===== src/rtl/serial_add_ctrl.sv =====
// serial_add_ctrl: bit-serial adder, one shared full-adder cell stepped LSB first over WIDTH cycles
module half_adder (
  input  logic a_i,
  input  logic b_i,
  output logic s_o,
  output logic c_o
);
  assign s_o = a_i ^ b_i;
  assign c_o = a_i & b_i;
endmodule

module serial_add_ctrl #(
  parameter int WIDTH = 8
) (
  input  logic             clk,
  input  logic             rst,
  input  logic             in_valid,
  output logic             in_ready,
  input  logic [WIDTH-1:0] a,
  input  logic [WIDTH-1:0] b,
  input  logic             cin,
  output logic             out_valid,
  input  logic             out_ready,
  output logic [WIDTH-1:0] sum,
  output logic             cout
);
  localparam int CW = $clog2(WIDTH);
  localparam logic [CW-1:0] LAST = CW'(WIDTH - 1);
  typedef enum logic [1:0] {IDLE, RUN, DONE} state_e;
  state_e state_q, state_d;
  logic [CW-1:0] cnt_q, cnt_d;
  logic [WIDTH-1:0] a_q, a_d, b_q, b_d, sum_q, sum_d;
  logic carry_q, carry_d;
  logic s0, c0, s1, c1;
  half_adder ha0 (.a_i(a_q[0]), .b_i(b_q[0]), .s_o(s0), .c_o(c0));
  half_adder ha1 (.a_i(s0), .b_i(carry_q), .s_o(s1), .c_o(c1));
  always_ff @(posedge clk) begin
    if (rst) begin
      state_q <= IDLE;
      cnt_q   <= '0;
      carry_q <= 1'b0;
      a_q     <= '0;
      b_q     <= '0;
      sum_q   <= '0;
    end else begin
      state_q <= state_d;
      cnt_q   <= cnt_d;
      carry_q <= carry_d;
      a_q     <= a_d;
      b_q     <= b_d;
      sum_q   <= sum_d;
    end
  end
  always_comb begin
    state_d = state_q;
    if (state_q == IDLE && in_valid) state_d = RUN;
    if (state_q == RUN && cnt_q == LAST) state_d = DONE;
    if (state_q == DONE && out_ready) state_d = IDLE;
  end
  // Datapath: load on acceptance, shift one bit per RUN cycle, hold otherwise
  always_comb begin
    cnt_d   = cnt_q;
    carry_d = carry_q;
    a_d     = a_q;
    b_d     = b_q;
    sum_d   = sum_q;
    if (state_q == IDLE && in_valid) begin
      cnt_d   = '0;
      carry_d = cin;
      a_d     = a;
      b_d     = b;
    end else if (state_q == RUN) begin
      cnt_d   = cnt_q + CW'(1);
      carry_d = c0 | c1;
      a_d     = a_q >> 1;
      b_d     = b_q >> 1;
      sum_d   = {s1, sum_q[WIDTH-1:1]};
    end
  end
  always_comb begin
    in_ready  = state_q == IDLE;
    out_valid = state_q == DONE;
    sum       = (state_q == DONE) ? sum_q : '0;
    cout      = (state_q == DONE) ? carry_q : 1'b0;
  end
endmodule

===== config.mk =====
export PLATFORM = ihp-sg13g2
export DESIGN_NAME = serial_add_ctrl
export DESIGN_NICKNAME = d
export VERILOG_FILES = /design/src/rtl/serial_add_ctrl.sv
export SDC_FILE = /design/constraint.sdc
export NUM_CORES = 1
export LEC_CHECK = 0
export BUFFER_PORTS_ARGS = -buffer_cell sg13g2_buf_1
export CORE_MARGIN = 20
export CORE_UTILIZATION = 30
export CTS_CLUSTER_DIAMETER = 50
export DETAILED_ROUTE_END_ITERATION = 16
export GPL_TIMING_DRIVEN = 0
export SLEW_MARGIN = 20
export SYNTH_ARGS = -nofsm -noshare
export SYNTH_HDL_FRONTEND = slang
export SYNTH_HIERARCHICAL = 1
export SYNTH_SLANG_ARGS = --single-unit

===== constraint.sdc =====
create_clock -name clk -period 1 [get_ports clk]
set_input_delay 0.1 -clock clk [delete_from_list [all_inputs] [get_ports clk]]
set_output_delay 0.1 -clock clk [all_outputs]
set_load 0.01 [all_outputs]

After elaboration in Yosys (flattened, before gate mapping). Cells that the tools add are included.

Reduce and logical (&&, ||, !) cells: 10. $add $sub $neg: 1. Bitwise gates (word level): 6. Multiplexer cells: 10. Equality and inequality tests: 3.

Operators with widths (count): $mux 8 (5); $mux 2 (2); $reduce_bool 2->1 (2); $reduce_or 2->1 (2); $add 3x1->3 const B (1); $eq 3x3->1 const B (1); $logic_and 1x1->1 (3); $mux 1 (3); $reduce_or 3->1 (1); $and 1x1->1 (2); $eq 2x1->1 const B (1); $eq 2x2->1 const B (1); $logic_not 2->1 (1); $reduce_and 2->1 (1); $xor 1x1->1 (2); $not 1->1 (1); $or 1x1->1 (1).

Input port bits: 21. Word-level logic and storage cells: 37. Output and inout bits: 11. Register bits after elaboration: 30.

Logic depth before layout (Yosys ltp). Gate-level depths: netlist (run 1).

Depth after elaboration: 5. Gate-level depth with buffers: 7.

Cells and area by module. The synthesis (run 1) kept the hierarchy.

Modules (own cells, without submodules): serial_add_ctrl (area an instance 2710.7 um^2, cells each 170, instances 1, sequential area each 1469.7 um^2); half_adder (area an instance 23.6 um^2, cells each 2, instances 2, sequential area each 0.0 um^2).

Least setup slack after synthesis (run 1). No wires, ideal clock.

Kind: reg-to-reg. From: register state_q[0]. To: register state_q[1]. Required time: 0.861 ns. Setup slack: 0.144 ns. Cell stages (with the launch flop): 6. Path buffers: 1. Arrival time: 0.717 ns. Cells stage by stage: dfrbpq_1 -> buf_8 -> nor2b_2 -> and3_2 -> nand2_1 -> a221oi_1.

Longest elaborated chain between the ends: 3. Elaborated cells between the ends (all ways): 9. Those cells by class: eq/ne: 2; mux: 1; reduce/logical: 6.

Ends and longest elaborated chain: from (decl) (RTL line 30) `state_e state_q, state_d;`; from (signal assigned) (RTL line 46) `state_q <= state_d;`; $eq 2x1->1 (tied with other cells) (RTL line 57) `if (state_q == RUN && cnt_q == LAST) state_d = DONE;`; $logic_and 1x1->1, on equally long branches (RTL line 57, 56, 58); $mux 2 (tied with other cells) (RTL line 57).

Parallel ways exist; a longest one is shown, timed or not. A chain may end at the register's enable or synchronous reset.

Final worst setup path (run 1).
From: register state_q[1]. To: register b_q[1].

Longest elaborated chain between the ends: 3. Elaborated cells between the ends (all ways): 5. Those cells by class: eq/ne: 1; mux: 1; reduce/logical: 3.

Ends and longest elaborated chain: $logic_not 2->1 (RTL line 67) `if (state_q == IDLE && in_valid) begin`; $logic_and 1x1->1 (RTL line 67); $mux 8 / $reduce_bool 2->1 (equally long branches); to (signal assigned) (RTL line 43) `b_q <= '0;`; to (signal assigned) (RTL line 50) `b_q <= b_d;`; to (decl) (RTL line 32) `logic [WIDTH-1:0] a_q, a_d, b_q, b_d, sum_q, sum_d;`.

Parallel ways exist; a longest one is shown, timed or not.

==> impl_metrics.tcl, run 1 <==
set metrics [dict create \
    final_common_cell "buf_1" \
    routed_wire_length_per_instance_microns 20.7 \
    reg2regPathDepth 7 \
    drtPass1Iterations 4 \
    worst_pin_slew_ns 0.164 \
    powerDensity_mw_per_mm2 707 \
    die-area_sq_mm 0.0185 \
    critPathLaunch "state_q[1]" \
    max_stage_delay_ns 0.21 \
    drc 0 \
    critPathCapture "b_q[1]" \
    crit_slowest_cell "dfrbpq_2" \
    end_kind "flip-flop" \
    gp_congestion 0.493 \
    max_freq_mhz 1020 \
    fin_area_sq_mm 0.00364 \
    antenna_left 0 \
    slew_headroom_pct 93.5 \
    grt_max_degree 9 \
    numCtsBuffers 9 \
    core-area_sq_mm 0.00867 \
    overflow 0 \
    vias 1366 \
    rr_endpoint "b_q[1]" \
    initial_utilization_pct 31.8 \
    status "completed" \
    syn_area_per_cell_sq_um 15.8 \
    p_total_uw 2580 \
    min_path_type "input pin to flip-flop" \
    pin_count 32 \
    r2r-start "state_q[1]" \
    cts.path.max_buffers 2 \
    synthToLayoutAreaGrowth_pct 32.0 \
    final_cell_mix "buf_1, a21oi_1, nand2_1" \
    post-place-ws_ns -0.199 \
    slew_violations 0 \
    ys_ff_latch 30 \
    setup_slack_ns 0.0241 \
    yosysWarnings 5 \
    critPathMostFrequentCell "buf_4" \
    nets 294 \
    crit_path_start_kind "flip-flop" \
    placed_area_sq_mm 0.00326 \
    rows 24 \
    dpl.hpwl_mm 4.28 \
    path_cells "buf_2, nor2b_2, nand2_2, buf_4, buf_4, o21ai_1, a21oi_1" \
    skew_ns 0.00424 \
    synth_top_area_share_pct 53.3 \
    grt_usage_pct 4.46 \
    netlist_area_sq_mm 0.00276 \
    wirelength_mm 5.66 \
    clk-insertion-delay-late_ns 0.22 \
    cts_num_sinks 30 \
    leakagePower_uw 0.323 \
    peakVddDrop_v 0.00364 \
    grt_pass1_vias 1416 \
    clk_pin_slew_ns 0.04 \
    hold_viol 0 \
    die_h_microns 136 \
    post-route-util_pct 42.0 \
    ys_seq_area_share_pct 53.3 \
    antenna_found_initial 0 \
    grt_pass1_wl_mm 8.73 \
    crit_type "flip-flop to flip-flop" \
    required_ns 1.10 \
    drt_iter0_drc 52 \
    period_minus_slack_ns 0.976 \
    post_route_cells_drive_above_1_share_pct 15.4 \
    die_w_microns 136 \
    htree_levels 3 \
    drv_fanout 0 \
    r2r_setup_slack_ns 0.02 \
    fin_crit_sh_pct 97.6 \
    synthTopCellsByArea "dfrbpq_1, a21oi_1, nand2_1, o21ai_1, and2_1" \
    setup_viol 0 \
    antennaDiodeCount 0 \
    via_per_inst 5.00 \
    portBuffers 30 \
    drv_cap 0 \
    yosysTopAreaCell "dfrbpq_1" \
    cts_tree "built" \
    arrival_ns 1.07 \
    cp_max_fo 8 \
    hold_slack_ns 0.0243 \
    rsz0062_at_grt "yes" \
    cts-root-buf "buf_4" \
    synth_cell_types 22 \
    synth_cells 174 \
    nWellTaps 0 \
]
==> synthesized netlist by cell type <==
| cell | number |
|---|---|
| xnor2_1 | 2 |
| xor2_1 | 3 |
| buf_4 | 1 |
| buf_8 | 2 |
| buf_2 | 2 |
| inv_1 | 9 |
| nor2_1 | 2 |
| nor2b_1 | 1 |
| a221oi_1 | 4 |
| nand2_1 | 33 |
| nand3_1 | 6 |
| dfrbpq_1 | 30 |
| and3_2 | 1 |
| nor2b_2 | 1 |
| o21ai_1 | 18 |
| tiehi | 1 |
| nand2b_1 | 1 |
| nor4_1 | 1 |
| a21oi_1 | 33 |
| buf_1 | 7 |
| nor3_1 | 4 |
| and2_1 | 12 |
==> metal layers <==
layer	routed length [microns]	vias to the layer above	share of wire [%]	GRT usage, %
Metal1	-	779	-	-
Metal4	163	0	2.9	0.208
Metal3	2470	24	44	7.11
Metal5	0	-	0	0
Metal2	3030	563	53	11.0
==> stage by stage <==
stage	cells	TNS, ns
floorplan	203	0
global placement	233	-0.369
detailed placement	243	-3.24
CTS	260	-0.107
finish	273	0
global route	273	-0.401
==> worst min path at each step <==
stage / startpoint / to / slack, ns / cells past startpoint
floorplan: out_ready / state_q[1] / 0.19 / 1
global placement: out_ready / state_q[1] / 0.26 / 2
detailed placement: out_ready / state_q[1] / 0.26 / 2
CTS: out_ready / state_q[1] / 0.02 / 2
global route: rst / a_q[3] / 0.03 / 2
finish: rst / a_q[3] / 0.02 / 2
==> sequential cells by signal (all words and copies together) (netlist names) <==
register,flops
carry_q,1
a_q,8
sum_q,8
state_q,2
cnt_q,3
b_q,8
==> cell type report <==
cell class	count	area (sq um)
Multi-Input combinational cell	122	1120
Tie cell	30	218
Clock buffer	9	131
Fill cell	583	5020
Buffer	9	94.3
Sequential cell	30	1470
Timing Repair Buffer	62	541
Inverter	9	56.2
Clock inverter	2	10.9
==> cell families after synthesis <==
| family | count (synthesis) | share of synthesized area (%) |
|---|---|---|
| AND/OR/NAND/NOR | 62 | 18.4 |
| buffers and inverters | 21 | 6.51 |
| other | 1 | 0.263 |
| flip-flops | 30 | 53.3 |
| XOR/XNOR | 5 | 2.63 |
| AO/OA/AOI/OAI | 55 | 18.9 |
==> where the power goes <==
| group | internal [uW] | total [uW] | switching (uW) |
|---|---|---|---|
| combinational | 101 | 231 | 129 |
| sequential | 1710 | 1730 | 28.7 |
| clock | 334 | 612 | 278 |
==> what timing repair did <==
action	CTS	global route
resized for setup	31	7
pin swaps	2	10
setup buffers	7	16
hold buffers	0	0
endpoints found under the setup margin	33	31
==> critical path, delay by kind of cell (launching register included) <==
kind | cells | cell delay (ns)
buf+inv | 3 | 0.28
flops | 1 | 0.21
compound gates | 2 | 0.19
simple gates | 2 | 0.17
Note: power is estimated with default switching activity, not from simulation.
==> run 2: changes to the inputs <==
CAP_MARGIN = 20   (was not set)
PLACE_DENSITY = 0.46   (was not set)
==> run 2 against run 1 <==
Die area stayed put. Non-clock buffer count rose by 6. Total power is 0.95% higher. Critical path type is now flip-flop to output port. First-iteration DRC count increased by 29%. Final cell count up 2.2%. Core utilization increased by 0.59 points. Sequential cell count unchanged.
==> impl_metrics.tcl, run 2 (synthesis gave the netlist of run 1 again) <==
set metrics [dict create \
    leakagePower_uw 0.319 \
    period_minus_slack_ns 0.974 \
    routed_wire_length_per_instance_microns 21.3 \
    regArea_sq_mm 0.00147 \
    crit_type "flip-flop to output port" \
    crit_path_start_kind "flip-flop" \
    slew_headroom_pct 92.4 \
    placed_area_sq_mm 0.00326 \
    gr-usage-metal4_pct 0 \
    combPwrFrac_pct 9.2 \
    rows 24 \
    numCtsBuffers 9 \
    grt_pass1_vias 1464 \
    antenna_left 0 \
    hold_viol 0 \
    worst_pin_slew_ns 0.191 \
    drc 0 \
    crit_slowest_cell "dfrbpq_1" \
    powerDensity_mw_per_mm2 704 \
    gp_congestion 0.490 \
    p_sw_share_pct 17.6 \
    clk-insertion-delay-late_ns 0.22 \
    final_common_cell "buf_1" \
    status "completed" \
    seq_power_share_pct 66.4 \
    synthToLayoutAreaGrowth_pct 33.9 \
    vias 1434 \
    fin_crit_sh_pct 97.4 \
    die_h_microns 136 \
    setup_viol 0 \
    via_per_inst 5.14 \
    clk_pin_slew_ns 0.04 \
    required_ns 0.90 \
    max_freq_mhz 1030 \
    final_cell_mix "buf_1, a21oi_1, nand2_1" \
    htree_levels 3 \
    r2r_setup_slack_ns 0.06 \
    overflow 0 \
    busiest_layer "Metal2" \
    nWellTaps 0 \
    antennaDiodeCount 0 \
    cp_max_fo 7 \
    peakVddDrop_v 0.00904 \
    nets 300 \
    post_route_cells_drive_above_1_share_pct 15.8 \
    core-area_sq_mm 0.00867 \
    drt_iter0_drc 67 \
    reg.largest.list "a_q (8), b_q (8), sum_q (8)" \
    setup_slack_ns 0.0260 \
    pin_count 32 \
    use_metal3_pct 7.38 \
    switching_power_uw 458 \
    cts-root-buf "buf_4" \
    intPower_uw 2140 \
    portBuffers 30 \
    arrival_ns 0.87 \
    grt_use_metal2_pct 11.8 \
    max_stage_delay_ns 0.18 \
    cts.path.max_buffers 2 \
    initial_utilization_pct 31.8 \
    antenna_found_initial 0 \
    path_buf_inv 3 \
    die_w_microns 136 \
    drv_fanout 0 \
    clkPwrFrac_pct 24.3 \
    cts_tree "built" \
    grt_max_degree 9 \
    skew_ns 0.00432 \
    die-area_sq_mm 0.0185 \
    critPathMostFrequentCell "buf_2" \
    cts_num_sinks 30 \
    rsz0062_at_grt "yes" \
    grt_usage_pct 4.67 \
    post-place-ws_ns -0.225 \
    drtPass1Iterations 4 \
    grt_pass1_wl_mm 9.06 \
    dpl.hpwl_mm 4.31 \
    cp_top_family "buffers and inverters" \
    path_cells "buf_8, nor2_2, buf_2, and2_1, buf_2" \
    drv_cap 0 \
    multi_input_area_sq_mm 0.00111 \
    min_path_type "input pin to flip-flop" \
    slew_violations 0 \
    end_kind "output port" \
    fill_cells 578 \
    wirelength_mm 5.94 \
    fin_area_sq_mm 0.00369 \
]
run 2: cell types whose count changed in the layout (fill, tap and decap cells not counted), sizes merged:
cell,delta
buf,+6
run 2: final cells by class:
class,instances,share of cell area [%]
multi-input combinational,122,30.2
sequential,30,39.9
inverter,9,1.52
timing repair buffer,67,15.5
buffer,10,3.19
tie,30,5.90
clock buffer,9,3.54
clock inverter,2,0.295
run 2: final timing paths:
check,from,end,cells after the start
setup / recovery,state_q[0],cout,5
hold / removal,rst,b_q[0],2
setup reg to reg,state_q[0],b_q[4],7
hold reg to reg,a_q[2],a_q[1],2
run 2: per-stage QoR:
stage | total power (uW) | setup TNS, ns | instances | hold slack, ns | util (%)
6_report | 2600 | 0 | 279 | 0.0261 | 42.6
5_1_grt | 2720 | -0.216 | 279 | 0.0143 | 42.6
2_1_floorplan | 1880 | 0 | 203 | 0.186 | -
3_5_place_dp | 1960 | -3.65 | 243 | 0.256 | 37.6
4_1_cts | 2610 | 0 | 257 | 0.0162 | 40.4
3_3_place_gp | 1950 | -1.19 | 233 | 0.267 | 36.8
run 2: timing repair:
| action | CTS | global route |
|---|---|---|
| hold buffers | 0 | 0 |
| setup buffers | 5 | 22 |
| pin swaps | 1 | 1 |
| endpoints found under the setup margin | 30 | 28 |
| resized for setup | 22 | 11 |
run 2: metal layers:
layer / wire, microns / vias to the layer above
Metal5: 0 / -
Metal4: 78 / 0
Metal3: 2600 / 16
Metal2: 3260 / 624
Metal1: - / 794
run 2: power by group through the flow:
stage               registers, uW  clock network, uW  logic (uW)
detailed placement           1750                  0         213
finish                       1730                633         240
floorplan                    1740                  0         144
CTS                          1730                657         222
global route                 1730                716         273
global placement             1740                  0         204
